[config.mk]
export PLATFORM = asap7
export DESIGN_NAME = fetch_sequencer
export DESIGN_NICKNAME = d
export VERILOG_FILES = /design/src/rtl/seq_pkg.sv /design/src/rtl/fetch_sequencer_phase_ring.sv /design/src/rtl/fetch_sequencer.sv
export SDC_FILE = /design/constraint.sdc
export NUM_CORES = 1
export LEC_CHECK = 0
export ABC_CLOCK_PERIOD_IN_PS = 275
export BUFFER_PORTS_ARGS = -buffer_cell BUFx2_ASAP7_75t_R
export CAP_MARGIN = 20
export CORE_MARGIN = 3
export CORE_UTILIZATION = 40
export CORNER = TC
export CTS_CLUSTER_SIZE = 24
export DETAILED_ROUTE_END_ITERATION = 10
export GPL_ROUTABILITY_DRIVEN = 0
export PLACE_DENSITY_LB_ADDON = 0.08
export SYNTH_ARGS = -nofsm -noshare
export SYNTH_HDL_FRONTEND = slang
export SYNTH_HIERARCHICAL = 1
export SYNTH_MINIMUM_KEEP_SIZE = 0
export SYNTH_SLANG_ARGS = --single-unit
[constraint.sdc]
# times in ps, capacitances in fF
create_clock -name clk -period 275 [get_ports clk]
set_clock_uncertainty 5 [all_clocks]
set_input_delay 55 -clock clk [delete_from_list [all_inputs] [get_ports clk]]
set_output_delay 55 -clock clk [all_outputs]
set_load 1 [all_outputs]
[src/rtl/seq_pkg.sv]
// rtl/seq_pkg.sv - shared state, opcode and phase constants for the fetch/execute path
package seq_pkg;

  // Sequencer states, shared with debug and the control generator
  typedef enum logic [2:0] {
    IDLE = 3'd0,
    ADDR = 3'd1,
    READ = 3'd2,
    EXEC = 3'd3,
    HALT = 3'd4
  } state_e;

  // Opcodes understood by the decoder
  localparam logic [3:0] INC_B   = 4'h0;
  localparam logic [3:0] MOV_AB  = 4'h1;
  localparam logic [3:0] MOV_BA  = 4'h2;
  localparam logic [3:0] INC_A   = 4'h3;
  localparam logic [3:0] HALT_OP = 4'hF;

  // Execute-phase strobes T0..T3
  localparam int EXEC_PHASES = 4;

  // First execute strobe (T0)
  function automatic logic [EXEC_PHASES-1:0] first_phase();
    return {{(EXEC_PHASES-1){1'b0}}, 1'b1};
  endfunction

endpackage

[src/rtl/fetch_sequencer_phase_ring.sv]
// rtl/fetch_sequencer_phase_ring.sv - one-hot execute-phase ring with load and clear
import seq_pkg::*;

module phase_ring (
  input  logic                   clk,
  input  logic                   rst,
  input  logic                   load,
  input  logic                   clear,
  input  logic                   advance,
  output logic [EXEC_PHASES-1:0] phase,
  output logic                   wrap
);

  // Clear dominates load, load dominates rotation
  always_ff @(posedge clk) begin
    if (rst || clear) begin
      phase <= '0;
    end else if (load) begin
      phase <= first_phase();
    end else if (advance) begin
      phase <= {phase[EXEC_PHASES-2:0], phase[EXEC_PHASES-1]};
    end
  end

  // Last phase marks the instruction boundary
  assign wrap = phase[EXEC_PHASES-1];

endmodule

[src/rtl/fetch_sequencer.sv]
// rtl/fetch_sequencer.sv - PC/MAR/IR fetch-execute sequencer; HALT_OPCODE_EN makes opcode all-ones halt
import seq_pkg::*;

module fetch_sequencer #(
  parameter int ADDR_W = 4,
  parameter int DATA_W = 4
) (
  input  logic              clk,
  input  logic              rst,
  input  logic              run,
  input  logic              halt_req,
  output logic [ADDR_W-1:0] mem_addr,
  output logic              mem_rd,
  input  logic [DATA_W-1:0] mem_rdata,
  input  logic              mem_ack,
  output logic [DATA_W-1:0] instr,
  output logic              instr_valid,
  output logic [3:0]        exec_phase,
  output logic [ADDR_W-1:0] pc,
  output logic              halted
);

  localparam logic [2:0] S_IDLE = IDLE;
  localparam logic [2:0] S_ADDR = ADDR;
  localparam logic [2:0] S_READ = READ;
  localparam logic [2:0] S_EXEC = EXEC;
  localparam logic [2:0] S_HALT = HALT;

  logic [2:0]        state;
  logic [2:0]        state_nxt;
  logic [ADDR_W-1:0] pc_q;
  logic [ADDR_W-1:0] mar;
  logic [DATA_W-1:0] ir;
  logic              fetch_done;
  logic              boundary;
  logic              op_halt;
  logic              wrap;
  logic [3:0]        phase;

  // An acknowledged read completes the fetch; only READ listens to mem_ack
  assign fetch_done = (state == S_READ) && mem_ack;
  // Last execute phase of the current instruction
  assign boundary   = (state == S_EXEC) && wrap;

`ifdef HALT_OPCODE_EN
  assign op_halt = (ir == {DATA_W{1'b1}});
`else
  assign op_halt = 1'b0;
`endif

  // Next-state selection; halt and run only matter at the boundary
  always_comb begin
    state_nxt = state;
    case (state)
      S_IDLE: if (run) state_nxt = S_ADDR;
      S_ADDR: state_nxt = S_READ;
      S_READ: if (mem_ack) state_nxt = S_EXEC;
      S_EXEC: begin
        if (wrap) begin
          if (halt_req || op_halt) state_nxt = S_HALT;
          else if (run)            state_nxt = S_ADDR;
          else                     state_nxt = S_IDLE;
        end
      end
      S_HALT: state_nxt = S_HALT;
      default: state_nxt = S_IDLE;
    endcase
  end

  // State register
  always_ff @(posedge clk) begin
    if (rst) state <= S_IDLE;
    else     state <= state_nxt;
  end

  // PC, MAR and IR datapath
  always_ff @(posedge clk) begin
    if (rst) begin
      pc_q <= '0;
      mar  <= '0;
      ir   <= '0;
    end else begin
      if (state == S_ADDR) mar <= pc_q;
      if (fetch_done) begin
        ir   <= mem_rdata;
        pc_q <= pc_q + ADDR_W'(1);
      end
    end
  end

  // Read request raised on entry to READ and held until acknowledged
  always_ff @(posedge clk) begin
    if (rst)                  mem_rd <= 1'b0;
    else if (state == S_ADDR) mem_rd <= 1'b1;
    else if (fetch_done)      mem_rd <= 1'b0;
  end

  // instr_valid tracks EXEC and moves on the same edge as the phase ring
  always_ff @(posedge clk) begin
    if (rst)             instr_valid <= 1'b0;
    else if (fetch_done) instr_valid <= 1'b1;
    else if (boundary)   instr_valid <= 1'b0;
  end

  phase_ring u_phase_ring (
    .clk     (clk),
    .rst     (rst),
    .load    (fetch_done),
    .clear   (boundary),
    .advance (state == S_EXEC),
    .phase   (phase),
    .wrap    (wrap)
  );

  assign mem_addr   = mar;
  assign instr      = ir;
  assign exec_phase = phase;
  assign pc         = pc_q;
  assign halted     = (state == S_HALT);

endmodule
# Yosys cells after proc, flatten, opt, wreduce, memory -nomap -nowiden
# Cells that the tools add are included.
[op_classes]
addsub = 1
mul = 0
div_mod_pow = 0
order_cmp = 0
n_eq_ne = 7
n_shift = 0
n_mux = 12
n_bitwise = 0
n_reduce_logical = 9
[ops]
columns = ["operator", "count"]
rows = [
  ["3-bit one-hot mux with 5 select lines", 1],
  ["3-bit two-way mux", 4],
  ["1-bit two-way mux", 7],
  ["3-bit by 2-bit == test with 1-bit output, second input constant", 2],
  ["2-bit inequality test, second input constant", 3],
  ["2-bit nonzero test", 3],
  ["4-bit by 1-bit adder with 4-bit output, second input constant", 1],
  ["3-bit by 1-bit == test with 1-bit output, second input constant", 1],
  ["3-bit == test, second input constant", 1],
  ["3-bit logical NOT", 1],
  ["3-bit AND reduction", 1],
  ["1-bit logical AND", 2],
  ["2-bit OR reduction", 1],
  ["1-bit logical OR", 1],
]
[word_totals]
regBits = 21
latchBits = 0
mem_bits_rw = 0
mem_bits_ro = 0
input_bits = 9
out_inout_bits = 19
wordCells = 37
n_memories = 0

# Depth between registers and ports, before layout
# Gate-level depths: netlist of the first run.
[logic_depth]
depth_word = 4
mapped_depth = 8

# Cells and area by module
# Netlist of the first run, hierarchy kept.
[by_module_without_submodules]
columns = ["mod", "n_inst", "cells_each", "area_per_inst_um2", "seq_area_each_um2"]
rows = [
  ["fetch_sequencer", 1, 93, 11.489, 4.957],
  ["phase_ring", 1, 22, 2.770, 1.166],
]

# Worst setup path after synthesis of the first run
# Ideal clock, no wire load.
[synth_timing]
path_kind = "register to register"
start = "register state[2]"
end = "register u_phase_ring.phase[3]"
arrival_time_ps = 222.5
setup_slack_ps = 40.7
stages_incl_launch_ff = 7
path_buffers = 0
period_less_slack_ps = 234.3
path_cell_list = "DFFHQNx1 -> INVx1 -> OR3x2 -> INVx6 -> INVx1 -> AND2x2 -> OA211x2"
[synth_between]
elab_cells_between_ends = 6
classes_between = "2 x eq/ne; 4 x reduce/logical"
[synth_rtl]
columns = ["element", "line_no", "text"]
rows = [
  ["from (decl)", "fetch_sequencer.sv:29", "logic [2:0] state;"],
  ["from (signal assigned)", "fetch_sequencer.sv:73", "else state <= state_nxt;"],
  ["3-bit by 2-bit == test with 1-bit output", "fetch_sequencer.sv:41", "assign fetch_done = (state == S_READ) && mem_ack;"],
  ["1-bit logical AND", "fetch_sequencer.sv:41", ""],
  ["via fetch_done", "fetch_sequencer.sv:34", "logic fetch_done;"],
  ["2-bit OR reduction (no source line)", "n/a", ""],
  ["to (signal assigned)", "fetch_sequencer_phase_ring.sv:19", "phase <= first_phase();"],
  ["to (signal assigned)", "fetch_sequencer_phase_ring.sv:21", "phase <= {phase[EXEC_PHASES-2:0], phase[EXEC_PHASES-1]};"],
  ["to (decl)", "fetch_sequencer_phase_ring.sv:10", "output logic [EXEC_PHASES-1:0] phase,"],
]
# The timed path passes the listed nets, and every way through them passes these cells.
# A chain may end at the register's enable or synchronous reset.

# Final worst setup path of the first run
[layout_timing]
start = "register state[0]"
end = "output halted"
[layout_between]
elab_chain_len = 1
[layout_lines]
columns = ["element", "line_no", "text"]
rows = [
  ["3-bit == test", "fetch_sequencer.sv:119", "assign halted = (state == S_HALT);"],
  ["to (decl)", "fetch_sequencer.sv:20", "output logic halted"],
]
# Every way passes these cells.

==> results of run 1 <==
## synth_stat cells
| library cell | count | area (um2) |
|---|---|---|
| NAND2x1 | 9 | 0.787 |
| AND4x1 | 1 | 0.102 |
| INVx3 | 1 | 0.0729 |
| AND3x2 | 1 | 0.102 |
| XNOR2x2 | 2 | 0.321 |
| OR4x1 | 1 | 0.102 |
| OA21x2 | 2 | 0.204 |
| OR3x1 | 3 | 0.262 |
| AND3x1 | 8 | 0.700 |
| OR5x1 | 1 | 0.117 |
| AOI21x1 | 1 | 0.117 |
| OA211x2 | 12 | 1.40 |
| NAND2x2 | 2 | 0.292 |
| INVx1 | 25 | 1.09 |
| BUFx6f | 2 | 0.292 |
| INVx6 | 1 | 0.117 |
| NOR2x1 | 1 | 0.0875 |
| BUFx3 | 2 | 0.175 |
| OAI21x1 | 2 | 0.233 |
| BUFx2 | 2 | 0.146 |
| OR3x2 | 1 | 0.102 |
| AOI211x1 | 1 | 0.175 |
| AO21x1 | 4 | 0.350 |
| DFFHQNx1 | 21 | 6.12 |
| OR2x2 | 4 | 0.350 |
| AND2x2 | 5 | 0.437 |
## final timing paths
path	slack, ps	depth (start not counted)	endpoint
setup / recovery	16	3	halted
hold / removal	10	2	instr_valid$_SDFFE_PP0P_
setup reg to reg	30	7	u_phase_ring/phase[2]$_SDFFE_PP0P_
hold reg to reg	62	2	instr_valid$_SDFFE_PP0P_
## metal layers
| metal | routed length, um | vias up | GRT usage (%) |
|---|---|---|---|
| M5 | 14 | 0 | 1.05 |
| M2 | 129 | 512 | 5.39 |
| M7 | 0 | - | 0 |
| M6 | 0 | 0 | 0 |
| M4 | 35 | 13 | 1.76 |
| M3 | 125 | 55 | 4.21 |
| M1 | - | 426 | - |
## registers in the layout, summed over array words and instances (netlist names)
name / cells
instr: 4
mem_addr: 4
pc: 4
u_phase_ring/phase: 4
state: 3
instr_valid: 1
mem_rd: 1
## final cells by class
class,count,area [um2]
inverters,27,1.28
flip-flops and latches,21,6.12
multi-input cells,61,6.24
clock buffers,4,0.292
well taps,42,1.22
fillers,200,16.1
repair buffers,32,2.41
## cells in the final DEF (no fill, tap or decap), types with 4 or more instances in the layout
cell type   n
AO21x1      4
INVx1      25
OA211x2    12
DFFHQNx1   21
BUFx2      31
BUFx3       5
AND2x2      5
AND3x1      8
NAND2x1     9
OR2x2       4
## per-stage QoR
stage               hold WS [ps]  area (um2)  power [uW]
finish                      10.3        17.6         226
global route                7.68        17.6         234
CTS                         8.72        17.4         225
detailed placement          62.1        17.1         187
global placement            64.1        17.1         186
floorplan                   44.7        14.3         173
## power by group through the flow
stage	combinational (uW)	sequential [uW]	clock (uW)
finish	67.8	116	41.7
global route	72.3	117	45.2
CTS	65.7	117	42.8
detailed placement	65.4	121	0
global placement	65.0	121	0
floorplan	54.5	118	0
## logic make-up (layout without fill, tap and decap cells)
logic type      after synthesis  in the layout  synth area share [%]
flops                        21             21                  42.9
compound gates               22             22                  17.4
simple gates                 37             37                  24.1
buf+inv                      33             63                  13.3
xor+xnor                      2              2                  2.25
## critical path, stage by stage, from the launching register on
cell and delay, ps:
DFFHQNx1 69, BUFx3 29, AND3x1 30, BUFx2 23
## repair_timing
action / 4_1_cts / 5_1_grt
setup buffers: 0 / 2
hold buffers: 0 / 0
gates resized for setup: 0 / 0
setup endpoints to repair: 0 / 1
==> metrics.md, run 1 <==
| Metric | Value |
|---|---|
| CTS tree | `built` |
| Total congestion overflow | `0` |
| Crit path required time | `215 ps` |
| Worst hold start | `rst` |
| PwrDens | `12,800 nW/um2` |
| Number of global-route vias before repair | `947` |
| DIE AREA | `143 um2` |
| Clock buffer count from CTS | `3` |
| Largest net degree at the start of global routing | `17` |
| H-tree Lvls | `1` |
| Proportion of power drawn by the clock network | `18.5%` |
| Clock Latency Late Sink | `47 ps` |
| Worst setup EP type | `primary output` |
| Worst slew margin | `68.8%` |
| HP Class | `input pin to flop` |
| Post-route setup TNS | `0 ps` |
| WL per Instance | `1.63 um` |
| Tcrit/Tclk final | `94.1%` |
| Share of layout cells above drive strength 1 | `46.2%` |
| I/O pin total | `28` |
| Post-route setup slack | `16.3 ps` |
| P_sw | `66.9 uW` |
| Final nets | `155` |
| Post-layout util | `52.2%` |
| Count of cell types in the netlist | `26` |
| Maximum VDD drop | `0.00315 V` |
| 1st-pass router iterations | `3` |
| DIE WIDTH | `12.0 um` |
| # DRC | `0` |
| Cells after synthesis | `115` |
| Root Driver | `BUFx2` |
| RSZ-0062 raised after global routing | `false` |
| Core area | `33.7 um2` |
| Post-synthesis sequential area ratio | `42.9%` |
| Clock net sink count | `21` |
| Fin crit period | `259 ps` |
| Sequential share of power | `51.5%` |
| HPWL after detailed placement | `247 um` |
| DP Cell Count | `181` |
| Vias | `1,006` |
| Max-cap violations | `0` |
| Pre-CTS setup slack | `36.2 ps` |
| Initial Util | `42.3%` |
| Syn_area_per_cell | `0.124 um2` |
| Drt total wl | `304 um` |
| Post-synth net total | `124` |
| Synth-to-Final Area Change | `23.2%` |
| Clk buf depth | `2` |
| Crit. Startpoint | `state[0]$_SDFFE_PP0P_` |
| Die Y-Extent | `12.0 um` |
| Critical-path maximum fanout | `5` |
| Hold Vio Cnt, Final | `0` |
| Worst path arrival time | `199 ps` |
| Clock transition at path regs | `36 ps` |
| Drt first-iter violations | `2` |
| P_int | `159 uW` |
| Slew @ Worst Pin | `100 ps` |
| Total GRT Usage | `2.51%` |
| Synth Register Bits | `21` |
| Setup violators final | `0` |
| Finished Layout Cells | `187` |
| Run status | `complete, no violations` |
| DR vias/cell | `5.38` |
| Sw Ratio | `29.6%` |
| PortBufs | `27` |
| Row count | `21` |
| N_diodes | `0` |
| Startpoint Class | `flop` |
| First-pass GRT wire length | `464 um` |
| Max-slew violation count | `0` |
| FF-to-FF Start | `state[0]$_SDFFE_PP0P_` |
| Cell Area, Synth | `14.3 um2` |
| Antenna-violating nets left | `0` |
| Leak pwr | `0.0164 uW` |
| Synth warn | `33` |
| Logic pwr share | `30.1%` |
| Fmax | `3.87 GHz` |
| CP Class | `flop to primary output` |
No activity file was read; power rests on OpenSTA's default activity.
==> inputs of run 2 (changes only) <==
- CTS_CLUSTER_DIAMETER: unset -> 15
- SKIP_CTS_REPAIR_TIMING: unset -> 1
- SYNTH_HIERARCHICAL: 1 -> unset
- SYNTH_MINIMUM_KEEP_SIZE: 0 -> unset
==> run 2 against run 1 <==
Compared with the run above:
- wire length is 3.6% lower
- maximum frequency is 1.1% lower
- area after synthesis is 0.30% lower
- die area is 0.15% lower
- worst hold slack worse by 0.65 ps
- highest routed layer unchanged
- global-route usage is 0.056 points higher
- sequential cell count stayed put
- synthesized cell count is 2.6% lower
- largest power group unchanged
==> metrics.md, run 2 <==
| Metric | Value |
|---|---|
| Run status | `complete, no violations (unchanged)` |
| Clock net sink count | `21 (unchanged)` |
| # DRC | `0 (unchanged)` |
| HPWL after detailed placement | `236 um (was 247 um)` |
| Initial Util | `42.6% (was 42.3%)` |
| M2 GRT Util | `5.22% (was 5.39%)` |
| DR vias/cell | `5.44 (was 5.38)` |
| Leak pwr | `0.0155 uW (was 0.0164 uW)` |
| Worst path arrival time | `201 ps (was 199 ps)` |
| Share of layout cells above drive strength 1 | `40.3% (was 46.2%)` |
| RSZ-0062 raised after global routing | `false (unchanged)` |
| Post-synth net total | `121 (was 124)` |
| M3 GRT Util | `4.09% (was 4.21%)` |
| Cell Area, Synth | `14.2 um2 (was 14.3 um2)` |
| Routing usage on M4 | `2.54% (was 1.76%)` |
| Sequential share of power | `51.8% (was 51.5%)` |
| Critical-path maximum fanout | `7 (was 5)` |
| Synth Register Bits | `21 (unchanged)` |
| Hold slack | `9.65 ps (was 10.3 ps)` |
| Commonest cells post-synth | `24 x INVx1, 21 x DFFHQNx1, 11 x AND3x1 (was 25 x INVx1, 21 x DFFHQNx1, 12 x OA211x2)` |
| Commonest non-fill, non-tap cells in the layout | `31 x BUFx2, 24 x INVx1, 19 x DFFHQNx1 (was 31 x BUFx2, 25 x INVx1, 21 x DFFHQNx1)` |
| Antenna-violating nets left | `0 (unchanged)` |
| Tcrit/Tclk final | `95.1% (was 94.1%)` |
| Vias | `985 (was 1,006)` |
| Cells after synthesis | `112 (was 115)` |
| Most used DFF post-synth | `DFFHQNx1 (unchanged)` |
| Synth warn | `1 (was 33)` |
| Hold Vio Cnt, Final | `0 (unchanged)` |
| H-tree Lvls | `1 (unchanged)` |
| Final nets | `149 (was 155)` |
| WHS Path Cells | `2 (unchanged)` |
| PwrDens | `12,300 nW/um2 (was 12,800 nW/um2)` |
| Synth top area cells | `DFFHQNx1 43%, INVx1 7.4%, OA211x2 7.4%, AND3x1 6.8%, NAND2x1 4.3% (was DFFHQNx1 43%, OA211x2 9.8%, INVx1 7.7%, NAND2x1 5.5%, AND3x1 4.9%)` |
| P_int | `149 uW (was 159 uW)` |
| CP Class | `flop to primary output (unchanged)` |
| Maximum VDD drop | `0.00528 V (was 0.00315 V)` |
| Fmax | `3.82 GHz (was 3.87 GHz)` |
| Max-cap violations | `0 (unchanged)` |
| Core area | `33.4 um2 (was 33.7 um2)` |
| Root Driver | `BUFx2 (unchanged)` |
| Clock transition at path regs | `34 ps (was 36 ps)` |
| Area leader, netlist | `DFFHQNx1 (unchanged)` |
| Count leader, synth | `INVx1 (unchanged)` |
| Syn_area_per_cell | `0.127 um2 (was 0.124 um2)` |
| Clock buffer count from CTS | `3 (unchanged)` |
| HP Class | `input pin to flop (unchanged)` |
| P_sw | `62.5 uW (was 66.9 uW)` |
| Max-slew violation count | `0 (unchanged)` |
| Proportion of power drawn by the clock network | `19.9% (was 18.5%)` |
| Die Y-Extent | `12.0 um (about the same)` |
| Total GRT Usage | `2.57% (was 2.51%)` |
| Logic pwr share | `28.3% (was 30.1%)` |
| Drt total wl | `293 um (was 304 um)` |
| N_diodes | `0 (unchanged)` |
| First-pass GRT wire length | `450 um (was 464 um)` |
| Synth top area share | `43.1% (was 42.9%)` |
| WL per Instance | `1.62 um (was 1.63 um)` |
| 1st-pass router iterations | `2 (was 3)` |
| PortBufs | `27 (unchanged)` |
| Sw Ratio | `29.5% (was 29.6%)` |
| DIE AREA | `143 um2 (about the same)` |
| Most common cell after layout, fill and taps aside | `BUFx2 (unchanged)` |
| R2R depth | `5 (was 7)` |
| I/O pin total | `28 (unchanged)` |
| Clock Latency Late Sink | `47 ps (about the same)` |
| Setup violators final | `0 (unchanged)` |
| Number of global-route vias before repair | `929 (was 947)` |
| Gr busiest metal | `M2 (unchanged)` |
| Startpoint Class | `flop (unchanged)` |
| Drt first-iter violations | `46 (was 2)` |
| Slew @ Worst Pin | `108 ps (was 100 ps)` |
| CTS tree | `built (unchanged)` |
| Crit path required time | `215 ps (about the same)` |
| DIE WIDTH | `12.0 um (about the same)` |
| Count of cell types in the netlist | `25 (was 26)` |
| Row count | `21 (unchanged)` |
| FFs w/ async S/R, synth | `0% (unchanged)` |
| Post-layout util | `51.5% (was 52.2%)` |
| Worst setup EP type | `primary output (unchanged)` |
| Post-synthesis sequential area ratio | `43.1% (was 42.9%)` |
| Total congestion overflow | `0 (unchanged)` |
| Clk buf depth | `2 (unchanged)` |
| Synth-to-Final Area Change | `20.9% (was 23.2%)` |
| Worst slew margin | `66.2% (was 68.8%)` |
| Fin crit period | `261 ps (was 259 ps)` |
| Largest net degree at the start of global routing | `18 (was 17)` |
run 2: cell count changes in the layout (fill, tap and decap cells not counted), sizes merged, moves of 2 or more:
cell / previous run / this run
AND3: 9 / 11
OR2: 4 / 1
NAND2: 11 / 7
INV: 27 / 24
OA211: 12 / 9
BUF: 36 / 34
OR3: 4 / 6
NOR2: 1 / 4
run 2: layout make-up:
cell class / count / area [um2]
clock buffers: 4 / 0.292
repair buffers: 30 / 2.23
fillers: 187 / 16.2
multi-input cells: 60 / 6.24
well taps: 42 / 1.22
inverters: 24 / 1.05
flip-flops and latches: 21 / 6.15
run 2: metrics by stage:
step / area, um2 / setup WS, ps / TNS, ps / total power [uW] / instances
2_1_floorplan: 14.2 / 68.7 / 0 / 162 / 112
3_3_place_gp: 16.8 / 43.9 / 0 / 173 / 176
3_5_place_dp: 16.8 / 42.7 / 0 / 174 / 176
4_1_cts: 17.1 / -3.00 / -3.00 / 213 / 180
5_1_grt: 17.2 / 1.70 / 0 / 220 / 181
6_report: 17.2 / 13.5 / 0 / 212 / 181
run 2: routing by layer:
metal / vias to the layer above / wire length, um
M5: 0 / 15
M3: 53 / 116
M1: 413 / -
M4: 14 / 49
M7: - / 0
M6: 0 / 0
M2: 505 / 112
run 2: critical path, cell delays in order, from the launching register on:
cell,delay [ps]
DFFHQNx2,86
INVx1,16
AND3x1,30
BUFx2,22
run 2: path summary, 6_finish.rpt:
kind                                           start                                  to  slack (ps)
setup / recovery               state[2]$_SDFFE_PP0P_                              halted          14
hold / removal                                   rst            instr_valid$_SDFFE_PP0P_          10
hold reg to reg   u_phase_ring.phase[0]$_SDFFE_PP0P_  u_phase_ring.phase[0]$_SDFFE_PP0P_          53
setup reg to reg               state[0]$_SDFFE_PP0P_               state[2]$_SDFFE_PP0P_          43
run 2: power groups by stage:
stage / clock network (uW) / registers (uW) / logic (uW)
6_report: 42.1 / 110 / 60.1
5_1_grt: 45.7 / 110 / 64.4
4_1_cts: 43.1 / 111 / 58.5
3_5_place_dp: 0 / 115 / 58.4
3_3_place_gp: 0 / 115 / 57.7
2_1_floorplan: 0 / 113 / 48.4
run 2: cells by family (layout without fill, tap and decap cells):
family / count (synthesis) / after routing / synth area share (%)
AND/OR/NAND/NOR: 38 / 38 / 25.8
buffers and inverters: 31 / 58 / 13.0
flip-flops: 21 / 21 / 43.1
AO/OA/AOI/OAI: 20 / 20 / 15.7
XOR/XNOR: 2 / 2 / 2.36
==> inputs of run 3 (changes only) <==
- CORE_UTILIZATION: 40 -> 50
==> run 3 against run 2 <==
Compared with the run above:
- non-clock buffer count shrank 1
- largest cell class unchanged
- count of clock-buffer cells in the layout is the same
- wire length shrank 5.8%
- highest routed layer unchanged
- die area shrank 10%
==> metrics.md, run 3 (synthesis gave the netlist of run 2 again) <==
| Metric | Value |
|---|---|
| Synth-to-Final Area Change | `19.8% (was 20.9%)` |
| CTS tree | `built (unchanged)` |
| Fin crit period | `268 ps (was 261 ps)` |
| Largest net degree at the start of global routing | `18 (unchanged)` |
| Slowest CP cell | `DFFHQNx1 (was DFFHQNx2)` |
| M2 GRT Util | `5.14% (was 5.22%)` |
| HP Class | `input pin to flop (unchanged)` |
| Fmax | `3.73 GHz (was 3.82 GHz)` |
| DIE WIDTH | `11.3 um (was 12.0 um)` |
| Total congestion overflow | `0 (unchanged)` |
| Clock Latency Late Sink | `47 ps (about the same)` |
| Drt first-iter violations | `48 (was 46)` |
| Clock buffer count from CTS | `3 (unchanged)` |
| Gr busiest metal | `M2 (unchanged)` |
| PwrDens | `13,000 nW/um2 (was 12,300 nW/um2)` |
| Antenna-violating nets left | `0 (unchanged)` |
| Startpoint Class | `flop (unchanged)` |
| Initial Util | `55.3% (was 42.6%)` |
| WP buf/inv | `2 (unchanged)` |
| Total GRT Usage | `2.72% (was 2.57%)` |
| Clk buf depth | `2 (unchanged)` |
| Worst slew margin | `68.7% (was 66.2%)` |
| N_diodes | `0 (unchanged)` |
| Drt total wl | `276 um (was 293 um)` |
| DIE AREA | `128 um2 (was 143 um2)` |
| Leak pwr | `0.0155 uW (about the same)` |
| Clock net sink count | `21 (unchanged)` |
| Maximum VDD drop | `0.00538 V (was 0.00528 V)` |
| Number of global-route vias before repair | `904 (was 929)` |
| PortBufs | `27 (unchanged)` |
| Max-cap violations | `0 (unchanged)` |
| Crit path required time | `215 ps (about the same)` |
| Max stage delay on crit path | `75 ps (was 86 ps)` |
| 1st-pass router iterations | `2 (unchanged)` |
| Row count | `18 (was 21)` |
| Worst path arrival time | `208 ps (was 201 ps)` |
| RSZ-0062 raised after global routing | `false (unchanged)` |
| Clock transition at path regs | `36 ps (was 34 ps)` |
| Core area | `25.7 um2 (was 33.4 um2)` |
| First-pass GRT wire length | `436 um (was 450 um)` |
| Commonest non-fill, non-tap cells in the layout | `30 x BUFx2, 24 x INVx1, 21 x DFFHQNx1 (was 31 x BUFx2, 24 x INVx1, 19 x DFFHQNx1)` |
| Hold slack | `8.26 ps (was 9.65 ps)` |
| Tot Pwr | `222 uW (was 212 uW)` |
| # DRC | `0 (unchanged)` |
| CP Class | `flop to primary output (unchanged)` |
| Run status | `complete, no violations (unchanged)` |
| Vias | `954 (was 985)` |
| Share of layout cells above drive strength 1 | `38.4% (was 40.3%)` |
| I/O pin total | `28 (unchanged)` |
| Slew @ Worst Pin | `100 ps (was 108 ps)` |
| Max-slew violation count | `0 (unchanged)` |
| CP Cell Sequence | `BUFx3 -> AND3x1 -> BUFx2 (was INVx1 -> AND3x1 -> BUFx2)` |
| Routing usage on M4 | `2.51% (was 2.54%)` |
| Die Y-Extent | `11.3 um (was 12.0 um)` |
| Final nets | `148 (was 149)` |
| Critical path's top delay family | `flip-flops (unchanged)` |
| Worst setup EP type | `primary output (unchanged)` |
| H-tree Lvls | `1 (unchanged)` |
| Most common cell after layout, fill and taps aside | `BUFx2 (unchanged)` |
| Critical-path maximum fanout | `8 (was 7)` |
| HPWL after detailed placement | `232 um (was 236 um)` |
| WL per Instance | `1.59 um (was 1.62 um)` |
| Hold Vio Cnt, Final | `0 (unchanged)` |
| Post-route setup TNS | `0 ps (unchanged)` |
| DR vias/cell | `5.48 (was 5.44)` |
| Root Driver | `BUFx2 (unchanged)` |
| Setup violators final | `0 (unchanged)` |
| Tcrit/Tclk final | `97.6% (was 95.1%)` |
| M3 GRT Util | `4.84% (was 4.09%)` |
-- run 3: metal layers --
metal  part of all wire [%]  routed length, um
M2                       38                105
M5                      4.3                 12
M4                       15                 41
M6                        0                  0
M7                        0                  0
M3                       42                117
-- run 3: final cells by class --
cell class	instances	area, um2
repair buffers	29	2.14
multi-input cells	60	6.24
fillers	146	8.69
clock buffers	4	0.423
flip-flops and latches	21	6.12
inverters	24	1.05
well taps	36	1.05
-- run 3: stage by stage --
step | area (um2) | setup WS [ps] | std cells | utilization (%)
final | 17.0 | 6.65 | 174 | 66.2
after global routing | 17.0 | 0.555 | 174 | 66.2
after CTS | 17.0 | 5.20 | 174 | 66.2
after detailed placement | 16.6 | 46.7 | 170 | 64.6
after global placement | 16.6 | 49.4 | 170 | 64.6
after floorplan | 14.2 | 68.7 | 112 | -
-- run 3: path summary, 6_finish.rpt --
kind / from / end / slack [ps] / cells after the start
worst max register to register: state[2]$_SDFFE_PP0P_ / pc[3]$_SDFFE_PP0P_ / 43 / 4
worst max-delay path: state[0]$_SDFFE_PP0P_ / halted / 7 / 3
worst min register to register: u_phase_ring.phase[0]$_SDFFE_PP0P_ / u_phase_ring.phase[0]$_SDFFE_PP0P_ / 52 / 1
worst min-delay path: rst / instr_valid$_SDFFE_PP0P_ / 8 / 2
-- run 3: where the power goes --
group	switching (uW)	internal (uW)	leakage (uW)
clock network	27.7	26.5	0.000512
registers	5.14	105	0.00466
logic	29.7	27.9	0.0103
